<file path="src/rtl/l1_arb_pkg.sv">
// Shared types and default widths for the L1 instruction/data memory-port arbiter.
package l1_arb_pkg;

  localparam int unsigned L1_ADDR_W = 32;
  localparam int unsigned L1_LINE_W = 256;

  typedef enum logic [1:0] {
    IDLE    = 2'd0,
    SERVE_I = 2'd1,
    SERVE_D = 2'd2
  } arb_state_t;

  // Also used as the bit index into the two-bit request/grant vectors.
  typedef enum logic {
    REQ_I = 1'b0,
    REQ_D = 1'b1
  } requester_t;

endpackage

</file>
<file path="src/rtl/l1_mem_arbiter_rr_arb2.sv">
// Two-way round-robin picker: on a tie the side that did not win last time is granted.
module rr_arb2
  import l1_arb_pkg::*;
(
  input  logic       clk,
  input  logic       rst,
  input  logic [1:0] req,
  input  logic       update,
  output logic [1:0] grant
);

  requester_t last_grant;

  always_comb begin
    grant = req;
    if (req == 2'b11) begin
      grant = (last_grant == REQ_D) ? 2'b01 : 2'b10;
    end
  end

  // Reset to D so the instruction side wins the very first tie.
  always_ff @(posedge clk or negedge rst) begin
    if (!rst) begin
      last_grant <= REQ_D;
    end else if (update && (grant != 2'b00)) begin
      last_grant <= grant[REQ_D] ? REQ_D : REQ_I;
    end
  end

endmodule

</file>
<file path="src/rtl/l1_mem_arbiter.sv">
// Shares one downstream line port between the L1 I-cache and D-cache, one transaction at a time.
module l1_mem_arbiter
  import l1_arb_pkg::*;
#(
  parameter int unsigned ADDR_W = L1_ADDR_W,
  parameter int unsigned LINE_W = L1_LINE_W
) (
  input  logic              clk,
  input  logic              rst,
  input  logic              i_read,
  input  logic [ADDR_W-1:0] i_addr,
  output logic [LINE_W-1:0] i_rdata,
  output logic              i_resp,
  input  logic              d_read,
  input  logic              d_write,
  input  logic [ADDR_W-1:0] d_addr,
  input  logic [LINE_W-1:0] d_wdata,
  output logic [LINE_W-1:0] d_rdata,
  output logic              d_resp,
  output logic              pmem_read,
  output logic              pmem_write,
  output logic [ADDR_W-1:0] pmem_addr,
  output logic [LINE_W-1:0] pmem_wdata,
  input  logic [LINE_W-1:0] pmem_rdata,
  input  logic              pmem_resp
);

  arb_state_t state;
  logic [1:0] req;
  logic [1:0] grant;
  logic       grant_en;

  always_comb begin
    req          = 2'b00;
    req[REQ_I]   = i_read;
    req[REQ_D]   = d_read | d_write;
  end

  // Grants happen only while idle; the picker's history advances on each one.
  assign grant_en = (state == IDLE);

  rr_arb2 u_rr (
    .clk    (clk),
    .rst    (rst),
    .req    (req),
    .update (grant_en),
    .grant  (grant)
  );

  // Op, address and write data are captured at grant so requester changes mid-transaction are ignored.
  always_ff @(posedge clk or negedge rst) begin
    if (!rst) begin
      state      <= IDLE;
      pmem_read  <= 1'b0;
      pmem_write <= 1'b0;
      pmem_addr  <= '0;
      pmem_wdata <= '0;
    end else begin
      case (state)
        IDLE: begin
          if (grant[REQ_I]) begin
            state      <= SERVE_I;
            pmem_read  <= 1'b1;
            pmem_write <= 1'b0;
            pmem_addr  <= i_addr;
            pmem_wdata <= '0;
          end else if (grant[REQ_D]) begin
            state      <= SERVE_D;
            pmem_read  <= ~d_write;
            pmem_write <= d_write;
            pmem_addr  <= d_addr;
            pmem_wdata <= d_write ? d_wdata : '0;
          end
        end
        SERVE_I, SERVE_D: begin
          if (pmem_resp) begin
            state      <= IDLE;
            pmem_read  <= 1'b0;
            pmem_write <= 1'b0;
          end
        end
        default: begin
          state      <= IDLE;
          pmem_read  <= 1'b0;
          pmem_write <= 1'b0;
        end
      endcase
    end
  end

  // Completion is combinational so the requester sees it in the same cycle as pmem_resp.
  assign i_resp  = (state == SERVE_I) && pmem_resp;
  assign d_resp  = (state == SERVE_D) && pmem_resp;
  assign i_rdata = (state == SERVE_I) ? pmem_rdata : '0;
  assign d_rdata = (state == SERVE_D) ? pmem_rdata : '0;

  always @(posedge clk) begin
    if (rst) begin
      assert (!(d_read && d_write))
        else $warning("l1_mem_arbiter: d_read and d_write both high, treating as write");
    end
  end

endmodule

</file>
<file path="config.mk">
export PLATFORM = asap7
export DESIGN_NAME = l1_mem_arbiter
export DESIGN_NICKNAME = d
export VERILOG_FILES = /design/src/rtl/l1_arb_pkg.sv /design/src/rtl/l1_mem_arbiter_rr_arb2.sv /design/src/rtl/l1_mem_arbiter.sv
export SDC_FILE = /design/constraint.sdc
export NUM_CORES = 1
export LEC_CHECK = 0
export ABC_AREA = 0
export CORE_AREA = 1.2 1.2 46.5 46.7
export CORNER = BC
export CTS_CLUSTER_DIAMETER = 15
export DETAILED_ROUTE_END_ITERATION = 10
export DIE_AREA = 0 0 47.7 47.9
export DONT_BUFFER_PORTS = 1
export SLEW_MARGIN = 20
export SYNTH_ARGS = -nofsm -noshare
export SYNTH_HDL_FRONTEND = slang
export SYNTH_SLANG_ARGS = --single-unit
export TNS_END_PERCENT = 50
</file>
<file path="constraint.sdc">
# times in ps, capacitances in fF
create_clock -name clk -period 250 [get_ports clk]
set_input_delay 50 -clock clk [delete_from_list [all_inputs] [get_ports clk]]
set_output_delay 50 -clock clk [all_outputs]
set_load 2 [all_outputs]
</file>
# ---- Word level (Yosys, flattened, before mapping)
# Cells that the tools add are included.
dict set report op_classes {
  n_eq_ne 5
  muxes 21
  bitwise_logic 2
  reduce_logical 8
}
# cell count
set op_table {}
lappend op_table {{256-bit two-way mux} 5}
lappend op_table {{32-bit two-way mux} 2}
lappend op_table {{2-bit two-way mux} 5}
lappend op_table {{1-bit two-way mux} 6}
lappend op_table {{2-bit equality test, second input constant} 2}
lappend op_table {{1-bit case mux with 2 select lines} 2}
lappend op_table {{2-bit case mux with 2 select lines} 1}
lappend op_table {{2-bit AND reduction} 2}
lappend op_table {{1-bit logical AND} 3}
lappend op_table {{3-bit inequality test, second input constant} 1}
lappend op_table {{2-bit by 1-bit equality test with 1-bit output, second input constant} 1}
lappend op_table {{2-bit logical NOT} 1}
lappend op_table {{2-bit inequality test, second input constant} 1}
lappend op_table {{2-bit nonzero test} 1}
lappend op_table {{2-bit OR reduction} 1}
lappend op_table {{1-bit NOT} 1}
lappend op_table {{1-bit bitwise OR} 1}
dict set report word_totals {
  regBits 293
  output_inout_bits 804
  wordCells 42
}

# ---- Logic depth before layout (Yosys ltp)
# Gate-level depths: netlist of the first run.
dict set report logic_depth {
  ltp_word 6
  ltp_mapped 6
  depth_no_buf 4
}

# ---- By module
# A second synthesis of the first run with hierarchy kept.
dict set report hier_totals {
  hier_cells 1694
  area_unflattened_um2 233.557
}
# mod instances cells_each area_each_um2 seq_area_each_um2
set modules_own_cells {}
lappend modules_own_cells {l1_mem_arbiter 1 1686 232.580 110.691}
lappend modules_own_cells {rr_arb2 1 8 0.977 0.379}

# ---- Worst setup path after synthesis of the first run
# OpenSTA, ideal clock, no wires.
dict set report synth_path {
  path_type {register -> output}
  startpoint {register state[1]}
  endpoint {output d_rdata[235]}
  arrival_ps 146.1
  t_required_ps 200.0
  slack_ps 53.9
  path_stages_with_launch 6
  n_path_buf 3
  path_cell_list {DFFASRHQNx1 -> BUFx4f -> INVx1 -> BUFx2 -> BUFx2 -> AND3x1}
}
dict set report synth_between {
  elab_chain_len 2
}
# element line_no
set synth_rtl {}
lappend synth_rtl {{from (decl)} l1_mem_arbiter.sv:28} ;# arb_state_t state;
lappend synth_rtl {{from (signal assigned)} l1_mem_arbiter.sv:53} ;# state <= IDLE;
lappend synth_rtl {{from (signal assigned)} l1_mem_arbiter.sv:62} ;# state <= SERVE_I;
lappend synth_rtl {{from (signal assigned)} l1_mem_arbiter.sv:68} ;# state <= SERVE_D;
lappend synth_rtl {{2-bit equality test} l1_mem_arbiter.sv:95} ;# assign d_rdata = (state == SERVE_D) ? pmem_rdata : '0;
lappend synth_rtl {{256-bit two-way mux} l1_mem_arbiter.sv:95}
lappend synth_rtl {{to (decl)} l1_mem_arbiter.sv:18} ;# output logic [LINE_W-1:0] d_rdata,
# No other way between the ends.

# ---- Worst setup path in the final report of the first run
dict set report layout_path {
  startpoint {register state[1]}
  endpoint {output d_rdata[92]}
}
# The elaborated chain is that of the path after synthesis.

==> results.py, run 1 <==
metrics = {
    "placed_design": {
        "dp_hpwl_um": 18000,
        "placed_cells": 2183,
        "port-buffer-count": 0,
        "place.gp.congestion": 0.627,
    },
    "worst_setup_path": {
        "criticalPathCategory": "reg2out",
        "end_kind": "primary output",
        "cp_max_fo": 28,
        "worstPathArrival_ps": 232,
        "critPathLaunchType": "flop",
        "cp.required_ps": 200,
    },
    "yosys": {
        "netlist_area_um2": 222,
        "ys_types": 19,
        "netlist_top_cells_area": "DFFASRHQNx1 50%, AND3x1 20%, AO32x1 13%",
        "syn-instance-count": 1616,
        "yosysSeqAreaShare": 0.500,
        "yosysWarnings": 1,
        "synthAdderAreaFrac": 0.000591,
        "synth-xor-area-share": 0,
        "synth_top_area_frac": 0.500,
        "yosys.area.top_type": "DFFASRHQNx1",
        "avgSynthCellArea_um2": 0.137,
        "synth_compound_area_frac": 0.163,
        "yosys.area_share.simple": 0.207,
        "synth_comb_area_leader": "simple AND/OR/NAND/NOR gates",
        "synth_seq_cells": 293,
    },
    "pwr": {
        "power_density_nw_per_um2": 42200,
        "p_leak_nw": 158,
        "vdd_drop_max_mv": 11.8,
    },
    "drt": {
        "vias": 24100,
        "drc_errors": 0,
        "firstDrtPassIters": 5,
        "routed_via_density": 8.40,
        "wl_m4_um": 4750,
        "dr_wl_m3_um": 8440,
        "drtIter0Drc": 603,
        "avgRoutedWirePerCell_um": 7.21,
        "wirelength_m2_um": 4920,
        "routed_wl_um": 20700,
        "ant_nets": 0,
        "highest_layer": "M7",
    },
    "sta": {
        "worst_slew_pin_slew_ps": 303,
        "finalSetupViolCount": 510,
        "skew_ps": 7.39,
        "layout_min_cycle_time_ps": 282,
        "fin_ws_ps": -32.2,
        "post-route-period-util": 1.13,
        "rsz0062_at_grt": "true",
        "hold_viol": 0,
        "max_freq_mhz": 3540,
        "maxSlewHeadroom": 0.0543,
        "finalMaxSlewViolations": 0,
    },
    "floorplanning": {
        "start_util": 0.109,
        "die_x_um": 47.7,
        "rows": 167,
        "core_area_um2": 2040,
        "fp.dieArea_um2": 2280,
        "die_height_um": 47.9,
        "io_pins": 1386,
    },
    "run": {
        "maxCapViolations": 0,
    },
    "status": {
        "status": "finished with violations",
        "violations": "negative setup slack",
    },
    "cells_and_area": {
        "area_growth_pct": 42.2,
        "n_antenna_cell": 0,
        "fillCellCount": 7912,
        "multiInputGateArea_um2": 89.5,
        "final_cell_mix": "594 x BUFx2, 415 x AND3x1, 293 x INVx1, 293 x DFFASRHQNx1, 293 x TIEHIx1",
        "final_common_cell": "BUFx2",
        "drive_above_1_share": 0.363,
        "instances_no_fill": 2865,
        "fin_util": 0.155,
        "regArea_um2": 111,
        "fin_nets": 3015,
    },
    "clock_network": {
        "cts_tree": "done",
        "cts_buffers": 21,
        "root_buffer": "BUFx16f",
        "clk_latency_ps": 65,
        "clk_pin_slew_worst_paths_ps": 12,
        "cts_buffer_depth": 3,
        "htree_num_levels": 1,
        "clock_sinks": 293,
    },
    "global_routing": {
        "grt_max_degree": 176,
        "grt_pass1_wl_um": 24200,
        "grt_pass1_vias": 19300,
        "gr-total-overflow": 0,
        "gr-usage-all-layers": 0.101,
    },
    "min_path": {
        "hold_class": "in2reg",
    },
}
## final timing paths
kind / start / to / slack, ps / cells after the start
hold / removal: d_wdata[234] / pmem_wdata[234] / 4 / 2
setup / recovery: state[1] / d_rdata[92] / -32 / 5
min in group asynchronous: rst / pmem_wdata[101] / 14 / 4
hold reg to reg: pmem_read / pmem_read / 54 / 2
setup reg to reg: state[1] / pmem_wdata[135] / 3 / 8
max in group asynchronous: rst / u_rr.last_grant / -12 / 7
## area by class of cell
cell class,count,share of cell area
Clock buffer,28,0.0311
Clock inverter,9,0.00642
Inverter,295,0.0415
Multi-Input combinational cell,819,0.283
Sequential cell,293,0.352
Tap cell,418,0.0386
Tie cell,293,0.0406
Timing Repair Buffer,710,0.207
## cell usage after synthesis
master and number:
BUFx3 23, AND3x1 515, OA21x2 2, BUFx4f 5, OAI21x1 1, AO222x2 32, AO21x1 3, OR2x2 1
NOR2x1 2, BUFx2 177, INVx1 295, MAJx2 1, AO32x1 257, AND2x2 2, BUFx6f 3, NAND2x1 1
DFFASRHQNx1 293, AND2x4 2, TIEHIx1 1
## logic make-up after synthesis
| kind of cell | count (synthesis) |
|---|---|
| AND/OR/NAND/NOR | 523 |
| AO/OA/AOI/OAI | 295 |
| adder cells (fa/ha/maj) | 1 |
| buffers and inverters | 503 |
| flip-flops | 293 |
| other | 1 |
## what timing repair did
item                                    in CTS  in global routing
pin swaps                                    4                  9
setup buffers                               14                  9
gates resized for setup                    160                 68
gates cloned                                14                 14
hold buffers                               450                141
hold endpoints to repair                   340                 94
endpoints found under the setup margin     514                549
## per-stage QoR
stage	hold slack, ps	cell area (um^2)	power (mW)	worst slack (ps)	TNS (ps)
detailed placement	33.2	241	9.49	13.3	0
CTS	-17.0	298	12.9	-40.8	-14485
global placement	33.2	240	9.44	13.4	0
floorplan	24.2	235	8.17	53.9	0
global route	0.0336	316	13.9	-44.9	-16369
finish	4.20	316	13.3	-32.2	-9764
## power breakdown
group / switching (mW) / leakage (nW) / internal [mW]
Sequential: 0.262 / 31.9 / 2.95
Clock: 0.787 / 11.2 / 1.21
Combinational: 4.87 / 115 / 3.26
Total: 5.92 / 158 / 7.43
## flip-flops by register name, summed over array words and instances (netlist names)
signal and flops:
pmem_addr 32, pmem_read 1, pmem_wdata 256, pmem_write 1, state 2, u_rr.last_grant 1
## metal layers
| layer | track usage | vias up |
|---|---|---|
| M5 | 0.0657 | 61 |
| M1 | - | 7118 |
| M2 | 0.142 | 12700 |
| M6 | 0.00595 | 24 |
| M4 | 0.118 | 1020 |
| M7 | 0.00307 | - |
| M3 | 0.178 | 3135 |
## critical path: stages (launching register included)
cell	delay [ps]
DFFASRHQNx1	42
BUFx6f	18
INVx5	12
BUFx4f	21
BUFx6f	22
AND3x2	31
Power figures use the tool's default switching activity.
==> run 2: changes to the inputs <==
==> constraint.sdc (replaced) <==
# times in ps, capacitances in fF
create_clock -name clk -period 250 [get_ports clk]
set_input_delay 25 -clock clk [delete_from_list [all_inputs] [get_ports clk]]
set_output_delay 25 -clock clk [all_outputs]
set_load 2 [all_outputs]
==> run 2 against run 1 <==
The run ends with negative hold slack, negative setup slack unresolved. Core utilization is 1.5 points higher. Sequential share of layout area is 3.2 points lower. Flip-flop and latch count stayed put.
==> results.py, run 2 (same netlist as run 1, synthesis figures left out) <==
metrics = {
    "clock_network": {
        "clk_pin_slew_worst_paths_ps": 13,
        "clock_sinks": 293,
        "cts_tree": "done",
        "clk_latency_ps": 69,
        "root_buffer": "BUFx16f",
        "cts_buffers": 24,
        "cts_buffer_depth": 3,
        "htree_num_levels": 1,
    },
    "min_path": {
        "holdPathEnd": "pmem_addr[22]",
        "min-delay-start": "i_addr[22]",
        "hold_depth": 2,
        "hold_class": "in2reg",
    },
    "drt": {
        "firstDrtPassIters": 5,
        "avgRoutedWirePerCell_um": 6.35,
        "drtIter0Drc": 781,
        "routed_via_density": 7.99,
        "ant_nets": 0,
        "routed_wl_um": 21000,
        "vias": 26400,
        "drc_errors": 0,
    },
    "global_routing": {
        "grt_max_degree": 176,
        "gr-usage-all-layers": 0.101,
        "grt_pass1_vias": 19800,
        "grt_pass1_wl_um": 24300,
        "gr-total-overflow": 0,
    },
    "cells_and_area": {
        "n_antenna_cell": 0,
        "final_common_cell": "BUFx2",
        "area_growth_pct": 56.2,
        "fillCellCount": 8112,
        "fin_util": 0.170,
        "regMostFlops": "pmem_wdata",
        "fin_nets": 3449,
        "top_regs": "pmem_wdata: 256 flops, pmem_addr: 32 flops, state: 2 flops",
        "final_cell_mix": "1004 x BUFx2, 441 x AND3x1, 293 x INVx1, 293 x DFFASRHQNx1, 293 x TIEHIx1",
        "instances_no_fill": 3303,
        "drive_above_1_share": 0.451,
        "largest_reg_flops": 256,
    },
    "placed_design": {
        "port-buffer-count": 0,
        "place.gp.congestion": 0.616,
        "pre_cts_ws_ps": 34.5,
        "placed_cells": 2181,
        "dp_hpwl_um": 18000,
    },
    "worst_setup_path": {
        "reg2reg_depth": 7,
        "criticalPathCategory": "reg2out",
        "critPathLaunchType": "flop",
        "worstPathArrival_ps": 251,
        "cp.required_ps": 225,
        "r2r-end": "pmem_wdata[177]",
        "end_kind": "primary output",
        "r2r-start": "state[1]",
        "cp_max_fo": 33,
        "r2r_slack_ps": 4,
    },
    "sta": {
        "finalSetupViolCount": 373,
        "skew_ps": 7.22,
        "worst_slew_pin_slew_ps": 291,
        "tns_ps": -3634,
        "max_freq_mhz": 3630,
        "maxSlewHeadroom": 0.0898,
        "rsz0062_at_grt": "true",
        "fin_ws_ps": -25.7,
        "layout_min_cycle_time_ps": 276,
        "finalMaxSlewViolations": 0,
        "timing.hold.ws_ps": -27.1,
        "post-route-period-util": 1.10,
        "hold_viol": 111,
    },
    "floorplanning": {
        "start_util": 0.109,
        "io_pins": 1386,
        "die_x_um": 47.7,
        "rows": 167,
        "die_height_um": 47.9,
        "core_area_um2": 2040,
        "fp.dieArea_um2": 2280,
    },
    "pwr": {
        "power_density_nw_per_um2": 39600,
        "p_leak_nw": 175,
        "vdd_drop_max_mv": 9.35,
    },
    "run": {
        "maxCapViolations": 0,
    },
    "status": {
        "violations": "negative hold slack, negative setup slack",
        "status": "finished with violations",
    },
}
## run 2: cell count changes in the layout (fill, tap and decap cells not counted), sizes merged
cell,previous run,this run
CKINVDC,4,6
INV,300,303
BUF,738,1171
## run 2: how the worst max path moves through the flow
stage,start,end,slack (ps),cells past startpoint
floorplan,state[1],d_rdata[235],79,5
global placement,rst,u_rr.last_grant,35,2
detailed placement,rst,u_rr.last_grant,34,3
CTS,state[0],d_rdata[99],-23,4
global route,state[1],i_rdata[59],-33,3
finish,state[1],i_rdata[230],-26,3
## run 2: area by class of cell
| cell class | instances | area, um^2 | area share |
|---|---|---|---|
| timing repair inverter | 1 | 0.146 | 0.000420 |
| clock buffer | 31 | 11.5 | 0.0331 |
| timing repair buffer | 1140 | 96.5 | 0.278 |
| sequential | 293 | 111 | 0.320 |
| inverter | 295 | 13.1 | 0.0377 |
| multi-input combinational | 819 | 86.2 | 0.248 |
| clock inverter | 13 | 3.56 | 0.0103 |
| tie | 293 | 12.8 | 0.0369 |
| tap | 418 | 12.2 | 0.0351 |
## run 2: what timing repair did
action	CTS	global route
setup buffers	19	9
pin swaps	0	1
gates resized for setup	164	64
hold endpoints to repair	409	292
gates cloned	35	3
setup endpoints to repair	484	557
hold buffers	458	551
## run 2: power breakdown
group,switching (mW),internal (mW),leakage [nW]
Clock,0.916,1.47,14.1
Sequential,0.272,2.95,31.9
Combinational,4.84,3.30,129
Total,6.03,7.72,175
## run 2: worst max-delay path, cell delays in order, from the launching register on
cell,delay [ps]
DFFASRHQNx1,47
BUFx8,25
BUFx16f,32
AND3x2,30
## run 2: through the flow
stage               hold slack [ps]  cell area (um^2)  total power, mW
finish                        -27.1               347             13.8
global route                  -37.8               347             14.2
CTS                           -48.1               303             13.2
detailed placement             8.18               240             9.35
global placement               8.20               239             9.29
floorplan                    -0.792               235             8.17
## run 2: per-layer routing
| layer | vias to the layer above | global-route usage | routed length, um |
|---|---|---|---|
| M1 | 7990 | - | - |
| M2 | 13800 | 0.153 | 5530 |
| M3 | 3437 | 0.183 | 8900 |
| M4 | 1069 | 0.107 | 4280 |
| M5 | 64 | 0.0570 | 1970 |
| M6 | 36 | 0.00654 | 146 |
| M7 | - | 0.00550 | 144 |
==> run 3: changes to the inputs <==
- HOLD_SLACK_MARGIN: unset -> 5.0
==> run 3 against run 2 <==
The flow still finishes with violations (negative hold slack, negative setup slack). First-iteration DRC count grew 8.3%. Power grew 2.1%. Via count grew 1.2%. Non-clock buffer count grew 27. Cell count grew 0.82%. Critical endpoint is now i_rdata[62]. Wire length grew 1.1%. Clock power is essentially flat. Sequential share of layout area shrank 0.61 points. Critical path type unchanged. Die area is the same. Worst hold slack lost 1.4 ps. Flip-flop and latch count is the same.
==> results.py, run 3 (same netlist as run 1, synthesis figures left out) <==
metrics = {
    "status": {
        "status": "finished with violations",
        "violations": "negative hold slack, negative setup slack",
    },
    "drt": {
        "wirelength_m2_um": 5560,
        "drtIter0Drc": 846,
        "ant_nets": 0,
        "avgRoutedWirePerCell_um": 6.37,
        "wl_m4_um": 4280,
        "routed_wl_um": 21200,
        "firstDrtPassIters": 4,
        "dr_wl_m3_um": 8930,
        "routed_via_density": 8.02,
        "highest_layer": "M7",
        "drc_errors": 0,
        "vias": 26700,
    },
    "pwr": {
        "vdd_drop_max_mv": 9.87,
        "p_leak_nw": 181,
        "power_density_nw_per_um2": 39700,
        "finalPower_mw": 14.0,
    },
    "sta": {
        "timing.hold.ws_ps": -28.5,
        "hold_viol": 132,
        "layout_min_cycle_time_ps": 275,
        "worst_slew_pin_slew_ps": 253,
        "max_freq_mhz": 3640,
        "rsz0062_at_grt": "true",
        "finalMaxSlewViolations": 0,
        "maxSlewHeadroom": 0.209,
        "tns_ps": -4308,
        "fin_ws_ps": -24.6,
        "skew_ps": 8.72,
        "finalSetupViolCount": 409,
        "post-route-period-util": 1.10,
    },
    "floorplanning": {
        "die_height_um": 47.9,
        "rows": 167,
        "die_x_um": 47.7,
        "start_util": 0.109,
        "core_area_um2": 2040,
        "fp.dieArea_um2": 2280,
        "io_pins": 1386,
    },
    "cells_and_area": {
        "drive_above_1_share": 0.458,
        "fin_util": 0.173,
        "final_cell_mix": "1014 x BUFx2, 436 x AND3x1, 293 x INVx1, 293 x DFFASRHQNx1, 293 x TIEHIx1",
        "area_growth_pct": 59.3,
        "top_regs": "pmem_wdata: 256 flops, pmem_addr: 32 flops, state: 2 flops",
        "fin_nets": 3476,
        "regMostFlops": "pmem_wdata",
        "instances_no_fill": 3330,
        "final_common_cell": "BUFx2",
        "n_antenna_cell": 0,
        "largest_reg_flops": 256,
    },
    "clock_network": {
        "root_buffer": "BUFx16f",
        "htree_num_levels": 1,
        "cts_buffers": 24,
        "clk_latency_ps": 70,
        "clock_sinks": 293,
        "cts_buffer_depth": 3,
        "cts_tree": "done",
        "clk_pin_slew_worst_paths_ps": 12,
    },
    "worst_setup_path": {
        "r2r-start": "state[1]",
        "reg2reg_depth": 7,
        "cp-startpoint": "state[1]",
        "critPathLaunchType": "flop",
        "criticalPathCategory": "reg2out",
        "cp_slowest_cell": "DFFASRHQNx1",
        "r2r-end": "pmem_wdata[114]",
        "cp_max_fo": 33,
        "cp.required_ps": 225,
        "r2r_slack_ps": -8,
        "path_cells": "BUFx8 > BUFx16f > AND3x1",
        "cp_slowest_stage_delay_ps": 47,
        "worstPathArrival_ps": 250,
        "end_kind": "primary output",
        "cp-endpoint": "i_rdata[62]",
    },
    "placed_design": {
        "dp_hpwl_um": 18000,
        "pre_cts_ws_ps": 34.5,
        "place.gp.congestion": 0.616,
        "placed_cells": 2181,
        "port-buffer-count": 0,
    },
    "run": {
        "maxCapViolations": 0,
    },
    "global_routing": {
        "grt_pass1_vias": 19800,
        "gr-total-overflow": 0,
        "grt_max_degree": 176,
        "grt_pass1_wl_um": 24400,
        "gr-usage-all-layers": 0.102,
    },
    "min_path": {
        "hold_class": "in2reg",
    },
}
run 3: area by class of cell:
cell class                      instances  area, um^2
Fill cell                            8062        1690
Clock inverter                         13        3.56
Tap cell                              418        12.2
Sequential cell                       293         111
Multi-Input combinational cell        819        88.4
Inverter                              295        13.1
Timing Repair Buffer                 1167         101
Clock buffer                           31        11.5
Tie cell                              293        12.8
Timing Repair inverter                  1       0.146
run 3: worst min path at each step:
stage               start              end  depth (start not counted)
6_report       i_addr[27]    pmem_addr[27]                          2
5_1_grt        d_addr[15]    pmem_addr[15]                          2
4_1_cts         d_addr[0]     pmem_addr[0]                          1
3_5_place_dp          rst   pmem_wdata[78]                          0
3_3_place_gp          rst  pmem_wdata[101]                          0
2_1_floorplan         rst  u_rr.last_grant                          0
run 3: report_power, final:
group,switching (mW),total [mW],internal (mW)
clock,0.920,2.39,1.47
sequential,0.273,3.22,2.95
combinational,4.91,8.43,3.51
run 3: critical path: cells and delay by family, from the launching register on:
kind / cells / cell delay [ps]
AND/OR/NAND/NOR: 1 / 29
buffers and inverters: 2 / 57
flip-flops: 1 / 47
run 3: metrics by stage:
| step | hold slack, ps | area [um^2] |
|---|---|---|
| after global routing | -36.3 | 354 |
| after floorplan | -0.792 | 235 |
| after CTS | -46.5 | 302 |
| after detailed placement | 8.18 | 240 |
| after global placement | 8.20 | 239 |
| final | -28.5 | 354 |
run 3: routing by layer:
layer,GRT usage,vias up
M1,-,8044
M2,0.153,13900
M3,0.182,3540
M4,0.106,1103
M5,0.0587,81
M6,0.00860,36
M7,0.00550,-
run 3: what timing repair did:
action                     CTS  global route
cloned                      35            16
setup buffers               19            20
hold endpoints to repair   415           288
setup endpoints to repair  484           572
resized for setup          164           116
pin swaps                    0             2
hold buffers               457           556
